$ cat src/rtl/lib_arbiter_pkg.sv
// lib_arbiter_pkg: shared geometry, packet layout and FSM states for the EBC hierarchical event arbiter
package lib_arbiter_pkg;

    localparam int ROWS          = 8;
    localparam int COLS          = 8;
    localparam int LVL0_ROWS     = 2;
    localparam int LVL_ROWS      = 4;
    localparam int SIZE          = 32;
    localparam int ROW_ADD       = 3;
    localparam int COL_ADD       = 3;
    localparam int WIDTH         = SIZE + ROW_ADD + COL_ADD + 1;
    localparam int NUM_GROUPS    = 16;
    localparam int PIX_PER_GROUP = 4;
    localparam int TS_LSB        = 7;
    localparam int ROW_LSB       = 4;
    localparam int COL_LSB       = 1;
    localparam int POL_BIT       = 0;

    typedef enum logic [1:0] {IDLE, PIX, SEND} state_e;

    // Linear pixel number (row*COLS+col) from group coordinates and sub-pixel coordinates
    function automatic int pix_num(input int grow, input int gcol, input int sr, input int sc);
        return (grow * LVL0_ROWS + sr) * COLS + gcol * LVL0_ROWS + sc;
    endfunction

    function automatic logic [WIDTH-1:0] make_pkt(input logic [SIZE-1:0] ts, input logic [ROW_ADD-1:0] row,
                                                  input logic [COL_ADD-1:0] col, input logic pol);
        logic [WIDTH-1:0] pkt;
        pkt = '0;
        pkt[TS_LSB +: SIZE]     = ts;
        pkt[ROW_LSB +: ROW_ADD] = row;
        pkt[COL_LSB +: COL_ADD] = col;
        pkt[POL_BIT]            = pol;
        return pkt;
    endfunction

endpackage

$ cat src/rtl/ebc_hier_event_arbiter_rr_arbiter.sv
// rr_arbiter: combinational round-robin picker, search starts at ptr+1 and wraps mod N
module rr_arbiter #(
    parameter int N = 4,
    parameter int W = $clog2(N)
) (
    input  logic [N-1:0] req_i,
    input  logic [W-1:0] ptr_i,
    output logic [N-1:0] gnt_o,
    output logic [W-1:0] index_o,
    output logic         any_o
);

    // Scan offsets from farthest to nearest so the nearest requester after ptr wins
    always_comb begin
        index_o = '0;
        for (int k = N; k >= 1; k--)
            if (req_i[(int'(ptr_i) + k) % N]) index_o = W'((int'(ptr_i) + k) % N);
        any_o = |req_i;
        gnt_o = any_o ? (N'(1) << index_o) : '0;
    end

endmodule

$ cat src/rtl/ebc_hier_event_arbiter.sv
// ebc_hier_event_arbiter: two-level round-robin arbiter turning 8x8 pixel requests into timestamped event packets
module ebc_hier_event_arbiter
    import lib_arbiter_pkg::*;
(
    input  logic                     clk_i,
    input  logic                     reset_i,
    input  logic [ROWS*COLS*2-1:0]   pix_pol_i,
    output logic [ROWS*COLS-1:0]     pix_ack_o,
    output logic [WIDTH-1:0]         evt_data_o,
    output logic                     evt_valid_o,
    input  logic                     evt_ready_i,
    output logic                     busy_o
);

    state_e            state_q, state_d;
    logic [SIZE-1:0]   ts_q;
    logic [3:0]        gptr_q, gptr_d, grp_q, grp_d;
    logic [1:0]        pptr_q, pptr_d;
    logic [WIDTH-1:0]  data_q, data_d;
    logic [NUM_GROUPS-1:0]    grp_req, grp_gnt_unused;
    logic [PIX_PER_GROUP-1:0] pix_req, pix_on, pix_gnt;
    logic [3:0]        grp_idx;
    logic [1:0]        pix_idx;
    logic              grp_any, pix_any;

    // Group requests from every pixel, plus live requests/polarity of the latched group
    always_comb begin
        grp_req = '0;
        pix_req = '0;
        pix_on  = '0;
        for (int gr = 0; gr < LVL_ROWS; gr++)
            for (int gc = 0; gc < LVL_ROWS; gc++)
                for (int sr = 0; sr < LVL0_ROWS; sr++)
                    for (int sc = 0; sc < LVL0_ROWS; sc++)
                        grp_req[gr*LVL_ROWS+gc] = grp_req[gr*LVL_ROWS+gc] | (|pix_pol_i[2*pix_num(gr, gc, sr, sc) +: 2]);
        for (int sr = 0; sr < LVL0_ROWS; sr++)
            for (int sc = 0; sc < LVL0_ROWS; sc++) begin
                pix_req[sr*LVL0_ROWS+sc] = |pix_pol_i[2*pix_num(int'(grp_q[3:2]), int'(grp_q[1:0]), sr, sc) +: 2];
                pix_on[sr*LVL0_ROWS+sc]  = pix_pol_i[2*pix_num(int'(grp_q[3:2]), int'(grp_q[1:0]), sr, sc) + 1];
            end
    end

    rr_arbiter #(.N(NUM_GROUPS)) u_grp_arb (
        .req_i   (grp_req),
        .ptr_i   (gptr_q),
        .gnt_o   (grp_gnt_unused),
        .index_o (grp_idx),
        .any_o   (grp_any)
    );

    rr_arbiter #(.N(PIX_PER_GROUP)) u_pix_arb (
        .req_i   (pix_req),
        .ptr_i   (pptr_q),
        .gnt_o   (pix_gnt),
        .index_o (pix_idx),
        .any_o   (pix_any)
    );

    // Next state: hold a group until it empties, serving one pixel per PIX/SEND pair
    always_comb begin
        state_d = state_q;
        gptr_d  = gptr_q;
        pptr_d  = pptr_q;
        grp_d   = grp_q;
        data_d  = data_q;
        unique case (state_q)
            IDLE: if (grp_any) begin
                grp_d   = grp_idx;
                state_d = PIX;
            end
            PIX: if (!pix_any) begin
                gptr_d  = grp_q;
                state_d = IDLE;
            end else begin
                data_d  = make_pkt(ts_q, {grp_q[3:2], pix_idx[1]}, {grp_q[1:0], pix_idx[0]}, |(pix_gnt & pix_on));
                pptr_d  = pix_idx;
                state_d = SEND;
            end
            SEND: state_d = evt_ready_i ? PIX : SEND;
            default: state_d = IDLE;
        endcase
    end

    // FSM, pointers and packet register; reset priorities group 0 / sub-pixel 0
    always_ff @(posedge clk_i or negedge reset_i) begin
        if (!reset_i) begin
            state_q <= IDLE;
            gptr_q  <= 4'd15;
            pptr_q  <= 2'd3;
            grp_q   <= '0;
            data_q  <= '0;
        end else begin
            state_q <= state_d;
            gptr_q  <= gptr_d;
            pptr_q  <= pptr_d;
            grp_q   <= grp_d;
            data_q  <= data_d;
        end
    end

    // Free-running timestamp, wraps naturally
    always_ff @(posedge clk_i or negedge reset_i) begin
        if (!reset_i) ts_q <= '0;
        else          ts_q <= ts_q + 1'b1;
    end

    assign evt_valid_o = state_q == SEND;
    assign busy_o      = state_q != IDLE;
    assign evt_data_o  = data_q;
    assign pix_ack_o   = (evt_valid_o && evt_ready_i) ?
                         (ROWS*COLS)'(1) << {data_q[ROW_LSB +: ROW_ADD], data_q[COL_LSB +: COL_ADD]} : '0;

endmodule

$ cat config.mk
export PLATFORM = ihp-sg13g2
export DESIGN_NAME = ebc_hier_event_arbiter
export DESIGN_NICKNAME = d
export VERILOG_FILES = /design/src/rtl/lib_arbiter_pkg.sv /design/src/rtl/ebc_hier_event_arbiter_rr_arbiter.sv /design/src/rtl/ebc_hier_event_arbiter.sv
export SDC_FILE = /design/constraint.sdc
export NUM_CORES = 1
export LEC_CHECK = 0
export BUFFER_PORTS_ARGS = -buffer_cell sg13g2_buf_4
export CAP_MARGIN = 10
export CORE_AREA = 20 20 188 191
export CTS_CLUSTER_DIAMETER = 80
export DETAILED_ROUTE_END_ITERATION = 16
export DIE_AREA = 0 0 208 211
export PLACE_DENSITY = 0.75
export SYNTH_ARGS = -nofsm -noshare
export SYNTH_HDL_FRONTEND = slang
export SYNTH_SLANG_ARGS = --single-unit
$ cat constraint.sdc
create_clock -name clk_i -period 2.4 [get_ports clk_i]
set_input_delay 0.6 -clock clk_i [delete_from_list [all_inputs] [get_ports clk_i]]
set_output_delay 0.6 -clock clk_i [all_outputs]
set_load 0.005 [all_outputs]
==> run metrics, run 1 <==
outcome finished, violations left; violated checks fanout limit; worst-path cell chain buf_4 > nor4_1 > buf_2 > a21o_1 > mux4_1 > nand3_1 > buf_1 > mux2_1 > or3_1 > nand3_1 > nand4_1 > a21oi_1; CTS tree done; Max-Cap Viols 0; PostCTS Resize Cnt 0; layout cell share with drive strength beyond 1 0.261; post-route ant nets 0; Layout Skew 0.00779 ns; ANT cells 0; cts-stage hold buffer count 0; worst-path fanout max 5; vias per cell 6.72; gr ovfl total 0; H-Tree Depth 4; Critical-path top delay cell nor4_1; Final Cell Area 18900 sq um; Final Power 0.00788 W; Total GRT Usage 0.119; Critical R2R Capture evt_data_o[12]$_DFFE_PN0P_; dpl hpwl 34500 um; Reg2Reg Depth 10; worst hold stages 1; worst stage delay on the critical path 0.30 ns; CTS Root Cell buf_8; initial antenna violation count 0; setup bufs post-CTS 0; row cnt 44; Post-DP Area 18100 sq um; port bufs 235; flops & latches, synth 83; DIE AREA 43900 sq um; core area 27900 sq um; most frequent cells in the layout buf_4 (244), buf_1 (138), nor2_1 (104); Clock Path Buffers 2; Synth cell types 39; setup ws final 0.0815 ns; Slew HR 0.845; Initial Utilization 0.500; area leader, netlist dfrbpq_1; Iteration-0 DRC Markers 637; Worst Hold Path EP ts_q[31]$_DFF_PN0_; CP most frequent cell nand3_1; Placer Congestion 0.658; startpoint types input port; vias 8155; final worst path period need 2.32 ns; area delta synth->final 36.0%; Setup violations, final 0; worst vdd ir 9.75 mV; worst skew pair latency 0.29 ns; Sink Count 83; flop2flop setup slack 0.19 ns; CTS Buf Count 17; Worst Path Required 2.57 ns; tap cells 0; first-pass GRT wire length 59600 um; Critical Path Source pix_pol_i[18]; Max Transition Viols Final 0; Critical Path Sink Type flip-flop; WL/cell 33.1 um; Final Hold Viols 0; Syn Std Cell Area 13900 sq um; Die Ht 211 um; commonest non-fill, non-tap cell in the layout buf_4; Yosys top cell area share 0.292; worst reg2reg startpoint grp_q[2]$_DFFE_PN0P_; leakage power 709 nW; Least-Margin Pin Slew 0.389 ns; Synth Instances 842; die width 208 um; max-fanout violation count 1; Clock transition at path regs 0.03 ns; DRT Wirelength 40100 um; pre-CTS WS -0.148 ns; final worst path period share 0.966; Synth Warn # 1; Mean Syn Cell Area 16.5 sq um; first drt pass iteration count 5; dominant synthesized flop cell dfrbpq_1; vias in the first global route 8222; Fill cells 1335; HP Class reg2reg; Pwr Density 416 nW/um^2; sequential area share after synthesis 0.292; Critical Path AT 2.49 ns; IO Pins 236; fmax 431 MHz; hold path startpoint ts_q[31]$_DFF_PN0_; pin count of the biggest net entering global routing 17; syn_nets 973; RSZ-0062 raised after global routing false; NumNets Final 1333; crit path kind in2reg; number of remaining DRC errors 0; largest cells by area after synthesis dfrbpq_1 (29%), mux4_1 (19%), mux2_1 (7.7%); setup TNS 0 ns
[power by group]
part	switching, W	internal (W)
sequential	0.000157	0.00213
combinational	0.00201	0.00213
clock	0.000446	0.00101
total	0.00261	0.00527
[stage by stage]
step	cells	hold WS (ns)	util
global placement	1183	0.281	0.650
finish	1213	0.288	0.680
detailed placement	1183	0.279	0.650
CTS	1213	0.290	0.680
floorplan	842	0.258	-
global route	1213	0.301	0.680
[how the worst max path moves through the flow]
stage / endpoint / slack, ns / cells after the start
6_report: grp_q[2]$_DFFE_PN0P_ / 0.08 / 12
5_1_grt: grp_q[2]$_DFFE_PN0P_ / 0.005 / 12
2_1_floorplan: grp_q[1]$_DFFE_PN0P_ / 0.20 / 10
3_5_place_dp: grp_q[2]$_DFFE_PN0P_ / -0.15 / 12
4_1_cts: grp_q[2]$_DFFE_PN0P_ / 0.17 / 12
3_3_place_gp: grp_q[2]$_DFFE_PN0P_ / -0.13 / 12
[sequential cells by signal, summed over array words and instances, names as in the netlist]
register and flops:
evt_data_o 39, ts_q 32, gptr_q 4, grp_q 4
pptr_q 2, state_q 2
[critical path: cells and delay by family]
| family | cells | cell delay [ns] |
|---|---|---|
| AND/OR/NAND/NOR | 5 | 0.87 |
| AO/OA/AOI/OAI | 2 | 0.22 |
| multiplexers | 2 | 0.40 |
| buffers and inverters | 3 | 0.39 |
[logic make-up (layout without fill, tap and decap cells)]
| logic type | after synthesis | after routing | share of synthesized area |
|---|---|---|---|
| buffers and inverters | 88 | 459 | 0.0539 |
| AND/OR/NAND/NOR | 381 | 381 | 0.252 |
| AO/OA/AOI/OAI | 120 | 120 | 0.0919 |
| flip-flops | 83 | 83 | 0.292 |
| XOR/XNOR | 41 | 41 | 0.0427 |
| multiplexers | 129 | 129 | 0.267 |
[synth_stat cells (all sizes together), types with 14 or more instances]
cell type / n
o21ai: 34
xnor2: 26
nand2: 77
dfrbpq: 83
buf: 70
mux4: 69
nand3: 29
a22oi: 27
a21oi: 28
nor4: 33
xor2: 15
mux2: 60
inv: 18
a21o: 17
and2: 30
a221oi: 14
nand4: 19
nor2: 107
[per-layer routing]
layer / vias to the layer above / GRT usage / wire length [um] / part of all wire
Metal1: 4007 / - / - / -
Metal3: 354 / 0.198 / 19000 / 0.47
Metal4: 4 / 0.00419 / 2260 / 0.056
Metal2: 3790 / 0.284 / 18800 / 0.47
Metal5: - / 0 / 14 / 0.00035
[cell type report]
type                    count  area [sq um]  area share
repair buffers            411          4850       0.256
clock inverters            13          70.8     0.00374
inverters                  18          99.8     0.00527
clock buffers              17           749      0.0396
flip-flops and latches     83          4070       0.215
multi-input cells         671          9110       0.481
No activity file was read; power rests on OpenSTA's default activity.
==> run 2, diff against run 1 <==
--- a/config.mk
+++ b/config.mk
@@ -7,11 +7,11 @@
 export LEC_CHECK = 0
 export BUFFER_PORTS_ARGS = -buffer_cell sg13g2_buf_4
 export CAP_MARGIN = 10
-export CORE_AREA = 20 20 188 191
+export CORE_AREA = 20 20 179 182
 export CTS_CLUSTER_DIAMETER = 80
 export DETAILED_ROUTE_END_ITERATION = 16
-export DIE_AREA = 0 0 208 211
-export PLACE_DENSITY = 0.75
+export DIE_AREA = 0 0 199 202
+export PLACE_DENSITY = 0.83
 export SYNTH_ARGS = -nofsm -noshare
 export SYNTH_HDL_FRONTEND = slang
 export SYNTH_SLANG_ARGS = --single-unit
==> run metrics, run 2 (synthesis results as in run 1) <==
Total GRT Usage 0.134 (+0.0140); Fill cells 1059 (-21%); ANT cells 0 (unchanged); worst skew pair latency 0.30 ns (about the same); Metal4 wire length 2890 um (+28%); core area 25100 sq um (-9.7%); first-pass GRT wire length 61500 um (+3.2%); gr ovfl total 0 (unchanged); H-Tree Depth 4 (unchanged); cts-stage hold buffer count 0 (unchanged); vias 8401 (+3.0%); Layout Skew 0.00734 ns (-0.000448 ns); DIE AREA 40200 sq um (-8.4%); leakage power 560 nW (-21%); area delta synth->final 35.2%; Die Ht 202 um (-4.3%); vias per cell 7.00 (+4.0%); number of remaining DRC errors 0 (unchanged); hold path startpoint grp_q[3]$_DFFE_PN0P_; max-fanout violation count 1 (unchanged); tap cells 0 (unchanged); DRT Metal2 WL 18400 um (-2.1%); final worst path period share 0.959 (-0.00713); Final Hold Viols 0 (unchanged); port bufs 235 (unchanged); worst reg2reg startpoint grp_q[2]$_DFFE_PN0P_; RSZ-0062 raised after global routing false; Sink Count 83 (unchanged); worst vdd ir 7.99 mV (-18%); Detail Route Metal3 WL 19800 um (+4.3%); Least-Margin Pin Slew 0.370 ns (-0.0186 ns); dpl hpwl 34100 um (-1.0%); Critical Path Source grp_q[2]$_DFFE_PN0P_; Setup violations, final 0 (unchanged); first drt pass iteration count 5 (unchanged); HP Class reg2reg; startpoint types flip-flop; Iteration-0 DRC Markers 639 (+0.31%); crit path kind reg2reg; pin count of the biggest net entering global routing 17 (unchanged); Slew HR 0.852 (+0.00741); Clock transition at path regs 0.03 ns (about the same); Clock Path Buffers 2 (unchanged); post-route ant nets 0 (unchanged); initial antenna violation count 0 (unchanged); most frequent cells in the layout buf_4 (244), buf_1 (135), nor2_1 (104); die width 199 um (-4.3%); Final Power 0.00787 W (-0.18%); Critical Path Sink Type flip-flop; Pwr Density 418 nW/um^2 (+0.45%); Max Transition Viols Final 0 (unchanged); IO Pins 236 (unchanged); CTS tree done; final worst path period need 2.30 ns (-0.0171 ns); vias in the first global route 8244 (+0.27%); hold_ws 0.273 ns (-0.0146 ns); violated checks fanout limit; Largest register FFs 39 (unchanged); commonest non-fill, non-tap cell in the layout buf_4; fmax 435 MHz (+0.74%); DRT Wirelength 41100 um (+2.6%); setup ws final 0.0986 ns (+0.0171 ns); WL/cell 34.2 um (+3.6%); pre-CTS WS -0.0635 ns (+0.0847 ns); flop2flop setup slack 0.1 ns (-0.09 ns); PostCTS Resize Cnt 0 (unchanged); Worst Path Required 2.57 ns (about the same); worst-path fanout max 8 (+3); Critical Path AT 2.47 ns (-0.02 ns); Initial Utilization 0.554 (+0.0539); layout cell share with drive strength beyond 1 0.256 (-0.00489); setup bufs post-CTS 0 (unchanged); outcome finished, violations left; CTS Buf Count 17 (unchanged); Max-Cap Viols 0 (unchanged); CTS Root Cell buf_8; row cnt 42 (-4.5%); NumNets Final 1321 (-0.90%); Placer Congestion 0.660 (+0.29%)
-- run 2: cell count changes in the layout (fill, tap and decap cells not counted) --
cell / before / now
buf_1: 138 / 135
buf_2: 26 / 18
buf_8: 4 / 3
-- run 2: cell type report --
type                            count  area [sq um]  share of cell area
Sequential cell                    83          4070               0.216
Inverter                           18          99.8             0.00530
Clock inverter                     13          70.8             0.00376
Clock buffer                       17           749              0.0398
Multi-Input combinational cell    671          9110               0.484
Timing Repair Buffer              399          4730               0.251
-- run 2: path summary, 6_finish.rpt --
kind                                              endpoint  cells after the start
worst max-delay path            evt_data_o[18]$_DFFE_PN0P_                     10
worst min-delay path                 gptr_q[3]$_DFFE_PN1P_                      1
worst max register to register  evt_data_o[18]$_DFFE_PN0P_                     10
worst min register to register       gptr_q[3]$_DFFE_PN1P_                      1
max in group asynchronous       evt_data_o[36]$_DFFE_PN0P_                      4
min in group asynchronous               ts_q[11]$_DFF_PN0_                      1
-- run 2: critical path: stages (launching register included) --
cell	delay [ns]
dfrbpq_1	0.33
buf_2	0.24
mux4_1	0.28
mux4_1	0.24
nor2_1	0.20
nand2_1	0.14
or2_1	0.17
and2_1	0.17
buf_1	0.13
buf_4	0.12
mux2_1	0.15
-- run 2: per-layer routing --
| metal | part of all wire | GRT usage | up-vias |
|---|---|---|---|
| Metal1 | - | - | 3978 |
| Metal2 | 0.45 | 0.315 | 3996 |
| Metal3 | 0.48 | 0.222 | 425 |
| Metal4 | 0.070 | 0.00653 | 2 |
| Metal5 | 0.00029 | 0 | - |
-- run 2: metrics by stage --
step | instances | TNS [ns] | area, sq um | util
after floorplan | 842 | 0 | 13900 | -
after global placement | 1171 | -0.111 | 18000 | 0.716
after detailed placement | 1171 | -0.126 | 18000 | 0.716
after CTS | 1201 | 0 | 18800 | 0.749
after global routing | 1201 | 0 | 18800 | 0.749
final | 1201 | 0 | 18800 | 0.749
-- run 2: report_power, final --
part,switching [W],internal [W]
combinational,0.00202,0.00207
clock,0.000473,0.00101
sequential,0.000167,0.00212
==> run 3, diff against run 2 <==
--- a/config.mk
+++ b/config.mk
@@ -7,11 +7,12 @@
 export LEC_CHECK = 0
 export BUFFER_PORTS_ARGS = -buffer_cell sg13g2_buf_4
 export CAP_MARGIN = 10
-export CORE_AREA = 20 20 179 182
+export CORE_AREA = 20 20 213 216
 export CTS_CLUSTER_DIAMETER = 80
 export DETAILED_ROUTE_END_ITERATION = 16
-export DIE_AREA = 0 0 199 202
-export PLACE_DENSITY = 0.83
+export DIE_AREA = 0 0 233 236
+export MAX_ROUTING_LAYER = Metal4
+export SLEW_MARGIN = 10
 export SYNTH_ARGS = -nofsm -noshare
 export SYNTH_HDL_FRONTEND = slang
 export SYNTH_SLANG_ARGS = --single-unit
==> run metrics, run 3 (synthesis results as in run 1) <==
max-fanout violation count 1 (unchanged); Buf+Inv Stages, Crit Path 3 (unchanged); tap cells 0 (unchanged); Setup violations, final 0 (unchanged); post-layout util 0.520 (-0.229); WL/cell 33.2 um (-3.1%); flop2flop setup slack 0.21 ns (+0.11 ns); Fill cells 2097 (+98%); PostCTS Resize Cnt 0 (unchanged); setup bufs post-CTS 0 (unchanged); Initial Utilization 0.375 (-0.178); Iteration-0 DRC Markers 507 (-21%); worst skew pair latency 0.29 ns (about the same); Die Ht 236 um (+17%); RSZ-0062 raised after global routing false; cts-stage hold buffer count 0 (unchanged); Clock Path Buffers 2 (unchanged); Least-Margin Pin Slew 0.377 ns (+0.00705 ns); hold path startpoint ts_q[31]$_DFF_PN0_; pin count of the biggest net entering global routing 17 (unchanged); Worst Path Required 2.56 ns (about the same); setup ws final 0.169 ns (+0.0704 ns); outcome finished, violations left; Critical-path top delay cell nor4_1; worst reg2reg startpoint grp_q[2]$_DFFE_PN0P_; worst vdd ir 11.4 mV (+43%); final worst path period share 0.930 (-0.0293); Worst Hold Path EP ts_q[31]$_DFF_PN0_; Post-Place Cells 1228 (+4.9%); vias per cell 6.56 (-6.2%); die width 233 um (+17%); Final Cell Area 19300 sq um (+2.5%); final worst path period need 2.23 ns (-0.0704 ns); fmax 448 MHz (+3.2%); CTS tree done; port bufs 235 (unchanged); commonest non-fill, non-tap cell in the layout buf_4; Placer Congestion 0.815 (+24%); CTS Root Cell buf_8; H-Tree Depth 4 (unchanged); DIE AREA 55000 sq um (+37%); violated checks fanout limit; row cnt 51 (+21%); worst stage delay on the critical path 0.24 ns (-0.09 ns); Max-Cap Viols 0 (unchanged); CP most frequent cell a221oi_1; Critical R2R Capture evt_data_o[27]$_DFFE_PN0P_; startpoint types input port; DRT Wirelength 41800 um (+1.5%); first-pass GRT wire length 62400 um (+1.5%); vias in the first global route 8576 (+4.0%); vias 8253 (-1.8%); IO Pins 236 (unchanged); Largest register FFs 39 (unchanged); Reg2Reg Depth 11 (+1); post-route ant nets 0 (unchanged); CTS Buf Count 17 (unchanged); initial antenna violation count 0 (unchanged); leakage power 1260 nW (+120%); worst-path cell chain buf_4 > nor4_1 > buf_2 > a21o_1 > mux4_1 > nand3_1 > o21ai_1 > buf_2 > nand3b_1 > a221oi_1 > a221oi_1 > a221oi_1; worst hold stages 1 (unchanged); core area 37100 sq um (+48%); Pwr Density 413 nW/um^2 (-1.3%); Total GRT Usage 0.138 (+0.00480); dpl hpwl 36300 um (+6.3%); Critical Path Sink Type flip-flop; pre-CTS WS -0.0972 ns (-0.0337 ns); Clock transition at path regs 0.03 ns (about the same); crit path kind in2reg; worst-path fanout max 3 (-5); Final Hold Viols 0 (unchanged); most frequent cells in the layout buf_4 (246), buf_1 (173), nor2_1 (104); HP Class reg2reg; Critical Path AT 2.39 ns (-0.08 ns); ANT cells 0 (unchanged); layout cell share with drive strength beyond 1 0.259 (+0.00352); Post-DP Area 18500 sq um (+2.6%); NumNets Final 1378 (+4.3%); Top Family by Delay on Critical Path compound AO/OA/AOI/OAI gates; gr ovfl total 0 (unchanged); Sink Count 83 (unchanged); Slew HR 0.850 (-0.00281); first drt pass iteration count 5 (unchanged); Layout Skew 0.0100 ns (+0.00271 ns); Max Transition Viols Final 0 (unchanged); number of remaining DRC errors 0 (unchanged); final std cells w/o fill 1258 (+4.7%); area delta synth->final 38.6%; Final Power 0.00796 W (+1.2%)
## run 3: cell types whose count changed in the layout (fill, tap and decap cells not counted), sizes merged
cell	before	now
buf	416	473
## run 3: worst max path at each step
stage / from / endpoint / cells after the start
after detailed placement: pix_pol_i[23] / grp_q[1]$_DFFE_PN0P_ / 12
after global placement: pix_pol_i[23] / grp_q[0]$_DFFE_PN0P_ / 12
after global routing: grp_q[2]$_DFFE_PN0P_ / evt_data_o[27]$_DFFE_PN0P_ / 11
after CTS: grp_q[2]$_DFFE_PN0P_ / evt_data_o[30]$_DFFE_PN0P_ / 11
final: pix_pol_i[23] / grp_q[1]$_DFFE_PN0P_ / 12
after floorplan: pix_pol_i[11] / grp_q[1]$_DFFE_PN0P_ / 10
## run 3: power breakdown
part / switching, W / internal, W
Combinational: 0.00205 / 0.00217
Clock: 0.000449 / 0.00101
Sequential: 0.000158 / 0.00213
## run 3: stage by stage
step / hold WS [ns] / TNS (ns)
3_5_place_dp: 0.275 / -0.268
6_report: 0.278 / 0
5_1_grt: 0.295 / 0
4_1_cts: 0.282 / 0
2_1_floorplan: 0.258 / 0
3_3_place_gp: 0.269 / -0.379
## run 3: layout make-up
class	count	area (sq um)	area share
multi-input cells	671	9110	0.472
repair buffers	456	5210	0.270
clock inverters	13	70.8	0.00367
inverters	18	99.8	0.00517
flip-flops and latches	83	4070	0.211
clock buffers	17	749	0.0388
## run 3: layer usage
metal,up-vias,wire (um),track usage
Metal5,-,0,-
Metal3,261,20400,0.171
Metal1,4092,-,-
Metal4,0,1860,0
Metal2,3900,19500,0.234
